==> src/rtl/maxpool8_pack_pkg.sv <==
// Shared widths and defaults for the 8-lane max-pool / feature-map packer.
package maxpool8_pack_pkg;
    localparam int BYTE_W           = 8;
    localparam int NUM_LANES        = 8;
    localparam int FM_WORD_W        = NUM_LANES * BYTE_W;
    localparam int AW_DEFAULT       = 10;
    localparam int POOL_LEN_DEFAULT = 2;
endpackage

==> src/rtl/maxpool8_pack_pool_lane.sv <==
// One lane's running-max register; nxt is the value max takes on an accepted sample.
module maxpool8_pack_pool_lane #(
    parameter int DW = 8
) (
    input  logic          clk_cal,
    input  logic          rst_cal,
    input  logic          clr,
    input  logic          acc,
    input  logic          first,
    input  logic [DW-1:0] din,
    output logic [DW-1:0] max,
    output logic [DW-1:0] nxt
);

    // The first sample of a window replaces the stale max instead of comparing against it.
    always_comb begin
        nxt = (first || (din > max)) ? din : max;
    end

    always_ff @(posedge clk_cal) begin
        if (rst_cal || clr) begin
            max <= '0;
        end else if (acc) begin
            max <= nxt;
        end
    end

endmodule

==> src/rtl/maxpool8_pack.sv <==
// 1-D max pooling over POOL_LEN valid samples per lane, packed into 64-bit feature-map SRAM writes.
module maxpool8_pack
    import maxpool8_pack_pkg::*;
#(
    parameter int LANES    = NUM_LANES,
    parameter int DW       = BYTE_W,
    parameter int POOL_LEN = POOL_LEN_DEFAULT,
    parameter int AW       = AW_DEFAULT
) (
    input  logic                clk_cal,
    input  logic                rst_cal,
    input  logic                layer_start,
    input  logic                pool_en,
    input  logic                flush,
    input  logic [LANES*DW-1:0] pool_din,
    input  logic [LANES-1:0]    pool_din_vld,
    output logic                fm_wr_en,
    output logic [AW-1:0]       fm_wr_addr,
    output logic [LANES*DW-1:0] fm_wr_data,
    output logic [AW:0]         fm_wr_cnt,
    output logic                err_vld_mis
);

    logic                pool_en_q;
    logic [3:0]          win_cnt;
    logic [3:0]          len_eff;
    logic [AW-1:0]       next_addr;
    logic                acc;
    logic                mixed;
    logic                first;
    logic                complete;
    logic                emit;
    logic [LANES*DW-1:0] max_all;
    logic [LANES*DW-1:0] nxt_all;
    logic [LANES*DW-1:0] data_nxt;

    // layer_start wins over everything else presented in the same cycle.
    always_comb begin
        len_eff  = pool_en_q ? 4'(POOL_LEN) : 4'd1;
        acc      = !layer_start && (&pool_din_vld);
        mixed    = !layer_start && (|pool_din_vld) && !(&pool_din_vld);
        first    = (win_cnt == 4'd0);
        complete = acc && (win_cnt == (len_eff - 4'd1));
        emit     = complete || (!layer_start && flush && (acc || (win_cnt != 4'd0)));
        data_nxt = acc ? nxt_all : max_all;
    end

    for (genvar i = 0; i < LANES; i++) begin : g_lane
        maxpool8_pack_pool_lane #(.DW(DW)) u_lane (
            .clk_cal (clk_cal),
            .rst_cal (rst_cal),
            .clr     (layer_start),
            .acc     (acc),
            .first   (first),
            .din     (pool_din[i*DW +: DW]),
            .max     (max_all[i*DW +: DW]),
            .nxt     (nxt_all[i*DW +: DW])
        );
    end

    always_ff @(posedge clk_cal) begin
        if (rst_cal) begin
            pool_en_q   <= 1'b0;
            win_cnt     <= '0;
            next_addr   <= '0;
            fm_wr_en    <= 1'b0;
            fm_wr_addr  <= '0;
            fm_wr_data  <= '0;
            fm_wr_cnt   <= '0;
            err_vld_mis <= 1'b0;
        end else begin
            fm_wr_en <= emit;
            if (layer_start) begin
                pool_en_q   <= pool_en;
                win_cnt     <= '0;
                next_addr   <= '0;
                fm_wr_addr  <= '0;
                fm_wr_cnt   <= '0;
                err_vld_mis <= 1'b0;
            end else begin
                if (mixed) begin
                    err_vld_mis <= 1'b1;
                end
                if (emit) begin
                    win_cnt    <= '0;
                    fm_wr_data <= data_nxt;
                    fm_wr_addr <= next_addr;
                    next_addr  <= next_addr + 1'b1;
                    // MSB set means the count has reached 2^AW and stays there.
                    if (!fm_wr_cnt[AW]) begin
                        fm_wr_cnt <= fm_wr_cnt + 1'b1;
                    end
                end else if (acc) begin
                    win_cnt <= win_cnt + 4'd1;
                end
            end
        end
    end

endmodule

==> config.mk <==
export PLATFORM = ihp-sg13g2
export DESIGN_NAME = maxpool8_pack
export DESIGN_NICKNAME = d
export VERILOG_FILES = /design/src/rtl/maxpool8_pack_pkg.sv /design/src/rtl/maxpool8_pack_pool_lane.sv /design/src/rtl/maxpool8_pack.sv
export SDC_FILE = /design/constraint.sdc
export NUM_CORES = 1
export LEC_CHECK = 0
export BUFFER_PORTS_ARGS = -buffer_cell sg13g2_buf_2
export CAP_MARGIN = 20
export CELL_PAD_IN_SITES_DETAIL_PLACEMENT = 1
export CELL_PAD_IN_SITES_GLOBAL_PLACEMENT = 2
export CORE_UTILIZATION = 41
export CTS_BUF_LIST = sg13g2_buf_8 sg13g2_buf_16
export CTS_CLUSTER_DIAMETER = 30
export DETAILED_ROUTE_END_ITERATION = 6
export GPL_TIMING_DRIVEN = 0
export PLACE_DENSITY = 0.87
export SLEW_MARGIN = 20
export SYNTH_ARGS = -nofsm -noshare
export SYNTH_HDL_FRONTEND = slang
export SYNTH_SLANG_ARGS = --single-unit
==> constraint.sdc <==
create_clock -name clk_cal -period 3.85 [get_ports clk_cal]
set_input_delay 0.1925 -clock clk_cal [delete_from_list [all_inputs] [get_ports clk_cal]]
set_output_delay 0.1925 -clock clk_cal [all_outputs]
set_load 0.02 [all_outputs]
==> results by group, run 1 <==
Global routing
  • GR peak layer: Metal2
  • Grt Metal4 use: 0%
  • Metal2 usage: 22.1%
  • Total track usage: 9.00%
  • Overflow after GRT: 0
  • First-pass GRT wire length: 55400 um
  • Initial antenna violation count: 0
  • Largest net degree at the start of global routing: 17
  • Vias in the first global route: 7891
  • Global-route track usage on Metal3: 14.7%

Floorplan
  • Die width: 231 um
  • Initial Utilization: 41.7%
  • Cell row count: 51
  • I/O pins: 164
  • Std-Cell Core Area: 37700 sq um
  • N_taps: 0
  • Die Ht: 231 um
  • Die area: 53300 sq um

Setup path
  • CP Capture Type: flop
  • FF-to-FF setup slack: 1.74 ns
  • Critical path required time: 4.10 ns
  • Arrival @ worst endpoint: 2.36 ns
  • Startpoint types: flop
  • Crit path kind: reg -> reg
  • Max FO, Critical Path: 8

Final layout
  • Non-filler cells, final: 1313
  • Area Growth Syn to Fin: 28.8%
  • Nets: 1386
  • Share of cells above drive strength 1: 19.1%
  • Final Util: 53.8%
  • Diodes inserted: 0

Drt
  • Antenna-violating nets left: 0
  • WL final: 35700 um
  • Detailed-route via count: 6966
  • DRC Markers: 0
  • WL per Instance: 27.2 um
  • Vias per Instance: 5.31
  • Initial drt markers: 257
  • Pre-antenna DRT Iters: 4

CTS
  • CTS tree: built
  • # resized after CTS: 0
  • Max H-tree Level: 5
  • Clock Sinks: 166
  • # Post-CTS Setup Buffers: 0
  • Hold buffers post-CTS: 2
  • Clock tree buffer depth: 3
  • CTS Root Cell: buf_8
  • Worst-Skew Late Latency: 0.37 ns
  • Worst-path clk slew: 0.03 ns
  • CTS buffer count: 49

Status
  • Status: complete, but fails checks
  • Violated checks: fanout limit

Timing
  • Relative slew slack: 86.8%
  • Max-fanout violation count: 1
  • Final WS setup: 1.74 ns
  • Worst Skew: 0.00522 ns
  • Crit path time final: 2.11 ns
  • Final Hold Viols: 0
  • TNS Setup: 0 ns
  • Max Slew Vio Count: 0
  • Final setup fails: 0
  • Max Freq: 474 MHz
  • Final period utilization: 54.8%
  • Worst-Margin Slew: 0.332 ns
  • RSZ-0062 raised after global routing: false

Placement
  • RePlAce Congestion: 0.518
  • Post-Place Cells: 1254
  • Post-placement worst setup slack: 1.70 ns
  • DPL Wire Length: 28800 um
  • IO Port Bufs: 162

Logic synthesis
  • Post-Syn Instances: 891
  • Sequential share of the synthesized area: 51.7%
  • Syn avg cell area: 17.6 sq um
  • Syn. warnings: 1
  • Mapped Area: 15700 sq um
  • FF+latch count, synth: 166
  • Cell variety after synth: 35

Worst hold path
  • HP Class: in -> reg

Power and ir drop
  • Lkg Pwr: 1090 nW
  • PwrDens: 212 nW/um^2
  • Peak supply drop: 0.00361 V
  • Pwr Total: 4.29 mW

Flow run
  • Max-cap viol count: 0
-- flip-flops by register name, summed over array words and instances, names as in the netlist, 4 cells and up --
signal,count
fm_wr_data,64
g_lane.u_lane.max,64
fm_wr_cnt,11
fm_wr_addr,10
next_addr,10
win_cnt,4
-- Yosys cell counts, drive strengths merged --
master	n	area share (%)
inv	60	2.1
a221oi	22	2.0
or2	2	0.12
a22oi	13	0.90
nor4	10	0.76
nand3b	4	0.32
a21oi	34	2.0
nand4	24	1.7
or3	3	0.24
a21o	43	3.5
xor2	16	1.5
dfrbpq	166	52
and2	94	5.4
nor2b	26	1.5
nor2	52	2.5
and4	4	0.37
o21ai	50	2.9
or4	1	0.092
nor3	12	0.74
mux2	54	6.2
tiehi	1	0.046
xnor2	22	2.0
and3	5	0.40
nand2	39	1.8
buf	53	4.5
nand2b	58	3.3
nand3	23	1.3
-- worst paths after layout --
path,start,end,cells past startpoint
hold reg to reg,fm_wr_addr[2],fm_wr_addr[2],2
setup / recovery,win_cnt[0],fm_wr_data[11],12
setup reg to reg,win_cnt[0],fm_wr_data[11],12
hold / removal,pool_din[27],g_lane[3].u_lane.max[3],3
-- power breakdown --
group	total, mW	internal [mW]	switching, mW
Sequential	2.34	2.34	0.000917
Combinational	0.137	0.0528	0.0843
Clock	1.81	1.24	0.577
-- through the flow --
stage	area, sq um	hold WS, ns
4_1_cts	20200	0.00147
3_3_place_gp	18400	0.287
3_5_place_dp	18600	0.293
5_1_grt	20200	0.00536
2_1_floorplan	16900	0.274
6_report	20200	0.0161
-- kinds of logic (layout without fill, tap and decap cells) --
logic type / after synthesis / in the layout / synth area share (%)
AO/OA/AOI/OAI: 162 / 162 / 11.3
buffers and inverters: 113 / 370 / 6.60
other: 1 / 166 / 0.0462
flip-flops: 166 / 166 / 51.7
XOR/XNOR: 38 / 38 / 3.51
AND/OR/NAND/NOR: 357 / 357 / 20.6
multiplexers: 54 / 54 / 6.23
-- critical path, cell delays in order (launching register included) --
cell	delay (ns)
dfrbpq_1	0.20
buf_16	0.09
nor4_2	0.20
o21ai_1	0.09
a22oi_1	0.23
nor2_2	0.12
nor2_1	0.11
buf_8	0.11
buf_1	0.28
buf_8	0.16
buf_1	0.18
and2_1	0.14
a21o_1	0.08
-- cells in the final DEF (no fill, tap or decap), drive strengths merged --
cell / count
a21o: 43
nand2b: 58
inv: 66
or4: 1
tiehi: 166
nand4: 24
a21oi: 34
nor2b: 26
a22oi: 13
xnor2: 22
and3: 5
o21ai: 50
nor3: 12
buf: 300
xor2: 16
a221oi: 22
nand2: 39
dlygate4sd3: 4
nand3: 23
or2: 2
and4: 4
nand3b: 4
nor4: 10
nor2: 52
or3: 3
mux2: 54
and2: 94
dfrbpq: 166
-- layout make-up --
| type | count | area [sq um] |
|---|---|---|
| Fill cell | 2521 | 17400 |
| Clock inverter | 6 | 32.7 |
| Buffer | 53 | 711 |
| Sequential cell | 166 | 8130 |
| Multi-Input combinational cell | 611 | 6540 |
| Tie cell | 166 | 1200 |
| Inverter | 60 | 327 |
| Clock buffer | 49 | 1500 |
| Timing Repair Buffer | 202 | 1800 |
-- layer usage --
layer,part of all wire [%],vias to the layer above,wire length [um]
Metal1,-,3828,-
Metal2,55,3095,19500
Metal3,45,43,16000
Metal4,0.47,0,169
Metal5,0,-,0
No activity file was read; power rests on OpenSTA's default activity.
==> run 2, diff against run 1 <==
--- a/config.mk
+++ b/config.mk
@@ -9,12 +9,12 @@
 export CAP_MARGIN = 20
 export CELL_PAD_IN_SITES_DETAIL_PLACEMENT = 1
 export CELL_PAD_IN_SITES_GLOBAL_PLACEMENT = 2
-export CORE_UTILIZATION = 41
+export CORE_UTILIZATION = 38
 export CTS_BUF_LIST = sg13g2_buf_8 sg13g2_buf_16
 export CTS_CLUSTER_DIAMETER = 30
 export DETAILED_ROUTE_END_ITERATION = 6
 export GPL_TIMING_DRIVEN = 0
-export PLACE_DENSITY = 0.87
+export PLACE_DENSITY = 0.81
 export SLEW_MARGIN = 20
 export SYNTH_ARGS = -nofsm -noshare
 export SYNTH_HDL_FRONTEND = slang
==> constraint.sdc (replaced) <==
create_clock -name clk_cal -period 2 [get_ports clk_cal]
set_input_delay 0.1 -clock clk_cal [delete_from_list [all_inputs] [get_ports clk_cal]]
set_output_delay 0.1 -clock clk_cal [all_outputs]
set_load 0.02 [all_outputs]
==> results by group, run 2 (synthesis results as in run 1) <==
Status
  • Status: complete, but fails checks
  • Violated checks: fanout limit

Drt
  • Metal2 WL: 19000 um (-2.2%)
  • Vias per Instance: 5.22 (-1.6%)
  • Metal4 routed WL: 240 um (+42%)
  • DRC Markers: 0 (unchanged)
  • Pre-antenna DRT Iters: 4 (unchanged)
  • Detailed-route via count: 6977 (+0.16%)
  • WL final: 35700 um (+0.16%)
  • Metal3 routed WL: 16500 um (+2.5%)
  • Initial drt markers: 265 (+3.1%)
  • Antenna-violating nets left: 0 (unchanged)
  • WL per Instance: 26.7 um (-1.6%)

Worst hold path
  • Hold path depth: 3 (unchanged)
  • HP Class: in -> reg
  • Hold EP: g_lane[5].u_lane.max[2]
  • Hold_sp: pool_din[42]

Timing
  • Worst-Margin Slew: 0.301 ns (-0.0306 ns)
  • Max-fanout violation count: 1 (unchanged)
  • Max Slew Vio Count: 0 (unchanged)
  • Final setup fails: 0 (unchanged)
  • Relative slew slack: 88.0% (+1.2 points)
  • Final WS setup: 0.146 ns (-1.59 ns)
  • Max Freq: 539 MHz (+14%)
  • Final Hold Viols: 0 (unchanged)
  • Worst Skew: 0.00594 ns (+0.000717 ns)
  • Final period utilization: 92.7% (+38 points)
  • RSZ-0062 raised after global routing: false
  • Crit path time final: 1.85 ns (-0.255 ns)

Floorplan
  • Die width: 238 um (+3.3%)
  • Die Ht: 238 um (+3.3%)
  • Initial Utilization: 38.6% (-3.1 points)
  • N_taps: 0 (unchanged)
  • Die area: 56800 sq um (+6.7%)
  • Std-Cell Core Area: 40700 sq um (+8.0%)
  • I/O pins: 164 (unchanged)
  • Cell row count: 53 (+3.9%)

Global routing
  • Vias in the first global route: 7980 (+1.1%)
  • Overflow after GRT: 0 (unchanged)
  • Largest net degree at the start of global routing: 17 (unchanged)
  • Total track usage: 8.44% (-0.56 points)
  • Initial antenna violation count: 0 (unchanged)
  • First-pass GRT wire length: 55300 um (-0.16%)

Setup path
  • Arrival @ worst endpoint: 2.10 ns (-0.26 ns)
  • Reg2Reg Depth: 13 (+1)
  • FF-to-FF End: fm_wr_data[38]
  • Slowest cell on crit path: dfrbpq_1
  • Critical path required time: 2.25 ns (-1.85 ns)
  • Worst-path cell chain: buf_16 -> xor2_1 -> nor4_1 -> a22oi_1 -> buf_2 -> or2_1 -> buf_4 -> nor2_2 -> buf_4 -> buf_2 -> buf_8 -> buf_1 -> a21o_1
  • Max FO, Critical Path: 8 (unchanged)
  • CP max stage delay: 0.20 ns (-0.08 ns)
  • Startpoint types: flop
  • CP Capture Type: flop
  • Launching point of the worst reg2reg path: win_cnt[0]
  • Crit path kind: reg -> reg
  • FF-to-FF setup slack: 0.15 ns (-1.59 ns)

CTS
  • Worst-path clk slew: 0.03 ns (about the same)
  • Max H-tree Level: 5 (unchanged)
  • Clock Sinks: 166 (unchanged)
  • Worst-Skew Late Latency: 0.37 ns (about the same)
  • CTS buffer count: 49 (unchanged)
  • Clock tree buffer depth: 3 (unchanged)
  • CTS Root Cell: buf_8
  • CTS tree: built

Final layout
  • Area Growth Syn to Fin: 31.2%
  • Top Registers: fm_wr_data x64, g_lane.u_lane.max x64, fm_wr_cnt x11
  • Commonest cells after routing, fill and taps aside: buf_2 (180), dfrbpq_1 (166), tiehi (166)
  • Share of cells above drive strength 1: 19.3% (+0.19 points)
  • Nets: 1409 (+1.7%)
  • Non-filler cells, final: 1336 (+1.8%)
  • Final Util: 50.7% (-3.1 points)
  • Diodes inserted: 0 (unchanged)
  • Commonest non-fill, non-tap cell in the layout: buf_2

Power and ir drop
  • Lkg Pwr: 1270 nW (+16%)
  • P_sw: 1.27 mW (+92%)
  • Seq pwr share: 54.4% (about the same)
  • P_int: 7.00 mW (+93%)
  • Peak supply drop: 0.00650 V (+80%)
  • PwrDens: 402 nW/um^2 (+89%)
  • Sw Ratio: 15.4% (-0.055 points)
  • Gate power share: 3.5% (+0.3 points)
  • Clock power frac: 42.1% (-0.2 points)

Placement
  • Post-placement worst setup slack: -0.158 ns (-1.86 ns)
  • RePlAce Congestion: 0.513 (-0.87%)
  • Post-Place Cells: 1254 (unchanged)
  • DPL Wire Length: 28400 um (-1.6%)
  • IO Port Bufs: 162 (unchanged)

Flow run
  • Max-cap viol count: 0 (unchanged)
## run 2: worst max path at each step
stage | start | end | slack [ns]
final | win_cnt[0] | fm_wr_data[38] | 0.15
after floorplan | win_cnt[0] | fm_wr_data[43] | 0.64
after global routing | win_cnt[0] | fm_wr_data[38] | 0.0001
after CTS | win_cnt[0] | fm_wr_data[39] | 0.04
after detailed placement | win_cnt[0] | fm_wr_data[7] | -0.16
after global placement | win_cnt[0] | fm_wr_data[43] | 0.41
## run 2: repair_timing
item,CTS,global route
resized for setup,1,5
endpoints found under the setup margin,38,32
setup buffers,2,0
hold buffers,24,1
endpoints found under the hold margin,33,1
pin swaps,1,0
## run 2: layout make-up
cell class | count | area (sq um)
sequential | 166 | 8130
inverter | 60 | 327
clock inverter | 6 | 32.7
tie | 166 | 1200
timing repair buffer | 225 | 2170
fill | 2733 | 20100
buffer | 53 | 711
clock buffer | 49 | 1500
multi-input combinational | 611 | 6540
## run 2: through the flow
| step | cell area (sq um) | hold WS (ns) | setup TNS [ns] | power (mW) |
|---|---|---|---|---|
| 2_1_floorplan | 16900 | 0.205 | 0 | 4.67 |
| 3_3_place_gp | 18400 | 0.288 | 0 | 4.78 |
| 3_5_place_dp | 18600 | 0.277 | -4.15 | 4.80 |
| 4_1_cts | 20600 | 0.00193 | 0 | 8.34 |
| 5_1_grt | 20600 | 0.00183 | 0 | 8.54 |
| 6_report | 20600 | 0.0300 | 0 | 8.28 |
## run 2: power by group through the flow
stage               logic, mW  registers, mW  clock network, mW
floorplan               0.129           4.54                  0
global placement        0.240           4.54                  0
detailed placement      0.257           4.54                  0
CTS                     0.288           4.50               3.56
global route            0.328           4.50               3.72
finish                  0.290           4.50               3.49
## run 2: per-layer routing
layer   global-route usage, %  up-vias  share of wire (%)
Metal5                      0        -                  0
Metal4                      0        0               0.67
Metal3                   14.3       26                 46
Metal2                   20.1     3078                 53
Metal1                      -     3873                  -
## run 2: worst max-delay path, delay by kind of cell (launching register included)
family | cells | cell delay, ns
buf+inv | 7 | 0.88
xor+xnor | 1 | 0.09
flops | 1 | 0.20
simple gates | 3 | 0.31
compound gates | 2 | 0.25
==> run 3, diff against run 2 <==
--- a/config.mk
+++ b/config.mk
@@ -5,11 +5,12 @@
 export SDC_FILE = /design/constraint.sdc
 export NUM_CORES = 1
 export LEC_CHECK = 0
+export ABC_AREA = 1
 export BUFFER_PORTS_ARGS = -buffer_cell sg13g2_buf_2
 export CAP_MARGIN = 20
 export CELL_PAD_IN_SITES_DETAIL_PLACEMENT = 1
 export CELL_PAD_IN_SITES_GLOBAL_PLACEMENT = 2
-export CORE_UTILIZATION = 38
+export CORE_UTILIZATION = 36
 export CTS_BUF_LIST = sg13g2_buf_8 sg13g2_buf_16
 export CTS_CLUSTER_DIAMETER = 30
 export DETAILED_ROUTE_END_ITERATION = 6
==> results by group, run 3 <==
Logic synthesis
  • FF+latch count, synth: 166 (unchanged)
  • Synth cell count leaders: nand2_1 (224), dfrbpq_1 (166), inv_1 (147)
  • Mapped Area: 15800 sq um (+0.77%)
  • Sequential share of the synthesized area: 51.3% (-0.40 points)
  • Area share of the largest cell type after synthesis: 51.3% (-0.40 points)
  • Cell variety after synth: 29 (-17%)
  • Syn avg cell area: 14.3 sq um (-19%)
  • Post-Syn Instances: 1110 (+25%)
  • Post-synth top flop: dfrbpq_1
  • Syn. warnings: 1 (unchanged)
  • Largest cells by area after synthesis: dfrbpq_1 (51%), nand2_1 (10%), nor2_1 (5.9%)
  • Most common cell in the netlist: nand2_1
  • Cell taking the most area after synthesis: dfrbpq_1

Global routing
  • Total track usage: 9.43% (+0.99 points)
  • Overflow after GRT: 0 (unchanged)
  • Initial antenna violation count: 0 (unchanged)
  • Largest net degree at the start of global routing: 17 (unchanged)
  • Vias in the first global route: 8934 (+12%)
  • First-pass GRT wire length: 63700 um (+15%)

Drt
  • DRC Markers: 0 (unchanged)
  • Vias per Instance: 5.18 (-0.88%)
  • Pre-antenna DRT Iters: 4 (unchanged)
  • Initial drt markers: 364 (+37%)
  • WL final: 42100 um (+18%)
  • Antenna-violating nets left: 0 (unchanged)
  • WL per Instance: 26.7 um (about the same)
  • Detailed-route via count: 8153 (+17%)

Final layout
  • Fin area: 21000 sq um (+1.6%)
  • Nets: 1648 (+17%)
  • Diodes inserted: 0 (unchanged)
  • Commonest cells after routing, fill and taps aside: nand2_1 (224), buf_2 (187), dfrbpq_1 (166), tiehi (166), inv_1 (152)
  • Top Registers: fm_wr_data x64, g_lane.u_lane.max x64, fm_wr_cnt x11
  • Final Util: 48.2% (-2.5 points)
  • Share of cells above drive strength 1: 17.6% (-1.7 points)
  • Fill count: 3128 (+14%)
  • Area Growth Syn to Fin: 32.3%
  • Commonest non-fill, non-tap cell in the layout: nand2_1

Timing
  • Max Freq: 532 MHz (-1.4%)
  • Max Slew Vio Count: 0 (unchanged)
  • TNS Setup: 0 ns (unchanged)
  • Crit path time final: 1.88 ns (+0.0256 ns)
  • Max-fanout violation count: 1 (unchanged)
  • Final Hold Viols: 0 (unchanged)
  • Worst-Margin Slew: 0.296 ns (-0.00480 ns)
  • Worst Skew: 0.00830 ns (+0.00236 ns)
  • Final setup fails: 0 (unchanged)
  • Relative slew slack: 88.2% (+0.19 points)
  • Final period utilization: 94.0% (+1.3 points)
  • WHS: 0.0149 ns (-0.0151 ns)

Floorplan
  • Die Ht: 245 um (+2.7%)
  • N_taps: 0 (unchanged)
  • Die area: 59900 sq um (+5.4%)
  • Die width: 245 um (+2.7%)
  • I/O pins: 164 (unchanged)
  • Std-Cell Core Area: 43500 sq um (+7.0%)
  • Initial Utilization: 36.4% (-2.2 points)
  • Cell row count: 55 (+3.8%)

Setup path
  • Critical path required time: 2.25 ns (about the same)
  • Crit path kind: reg -> reg
  • CP Capture Type: flop
  • Startpoint types: flop
  • Arrival @ worst endpoint: 2.13 ns (+0.03 ns)
  • Max FO, Critical Path: 8 (unchanged)

Power and ir drop
  • PwrDens: 399 nW/um^2 (-0.58%)
  • Pwr Total: 8.37 mW (+1.0%)
  • Peak supply drop: 0.00901 V (+39%)
  • Lkg Pwr: 1380 nW (+8.9%)

Placement
  • Placed cell areas: 18900 sq um (+1.2%)
  • DPL Wire Length: 33500 um (+18%)
  • IO Port Bufs: 163 (+0.62%)
  • RePlAce Congestion: 0.495 (-3.5%)

CTS
  • Worst-Skew Late Latency: 0.38 ns (about the same)
  • CTS Root Cell: buf_8
  • Clock tree buffer depth: 3 (unchanged)
  • Worst-path clk slew: 0.03 ns (about the same)
  • Max H-tree Level: 5 (unchanged)
  • Clock Sinks: 166 (unchanged)
  • CTS tree: built
  • CTS buffer count: 49 (unchanged)

Status
  • Violated checks: fanout limit
  • Status: complete, but fails checks

Flow run
  • Max-cap viol count: 0 (unchanged)

Worst hold path
  • HP Class: in -> reg
-- run 3: metal layers --
layer | track usage, % | wire (um) | vias to the layer above
Metal1 | - | - | 4447
Metal2 | 24.0 | 23700 | 3667
Metal3 | 14.7 | 18000 | 39
Metal4 | 0 | 420 | 0
Metal5 | 0 | 0 | -
-- run 3: report_power, final --
part / switching, mW / internal, mW
combinational: 0.183 / 0.121
clock: 1.17 / 2.38
sequential: 0.00277 / 4.51
-- run 3: area by class of cell --
class / instances / area (sq um) / share of cell area [%]
tie: 166 / 1200 / 5.75
buffer: 50 / 599 / 2.86
timing repair buffer: 245 / 2380 / 11.4
clock inverter: 6 / 32.7 / 0.156
inverter: 150 / 827 / 3.95
clock buffer: 49 / 1500 / 7.18
multi-input combinational: 743 / 6270 / 29.9
sequential: 166 / 8130 / 38.8
-- run 3: worst paths after layout --
path	start	endpoint	slack, ns	cells past startpoint
setup reg to reg	win_cnt[3]	fm_wr_data[1]	0.12	14
hold / removal	pool_din[55]	g_lane[6].u_lane.max[7]	0.01	5
hold reg to reg	fm_wr_addr[6]	fm_wr_addr[6]	0.30	2
setup / recovery	win_cnt[3]	fm_wr_data[1]	0.12	14
-- run 3: stage by stage --
stage	std cells	setup slack, ns
after floorplan	1275	0.810
after global placement	1438	0.427
after detailed placement	1488	-0.396
after CTS	1575	0.00506
after global routing	1575	-0.0189
final	1575	0.121
-- run 3: kinds of logic after synthesis --
logic type | Yosys count | synth area share (%)
other cells | 1 | 0.0458
compound gates | 216 | 12.6
flops | 166 | 51.3
buf+inv | 200 | 8.99
xor+xnor | 10 | 0.917
simple gates | 517 | 26.1
-- run 3: worst max-delay path, cell delays in order (launching register included) --
cell,delay [ns]
dfrbpq_1,0.19
nor3_1,0.17
nand2_1,0.12
inv_2,0.11
nand2_1,0.07
nand3_1,0.05
nand2_1,0.08
buf_8,0.09
buf_2,0.13
buf_8,0.11
buf_2,0.18
buf_8,0.12
buf_2,0.14
o21ai_1,0.14
a21oi_1,0.06
-- run 3: repair_timing --
item,in CTS,in global routing
endpoints found under the setup margin,62,63
setup buffers,0,0
hold endpoints to repair,40,0
hold buffers,32,0
gates resized for setup,6,3
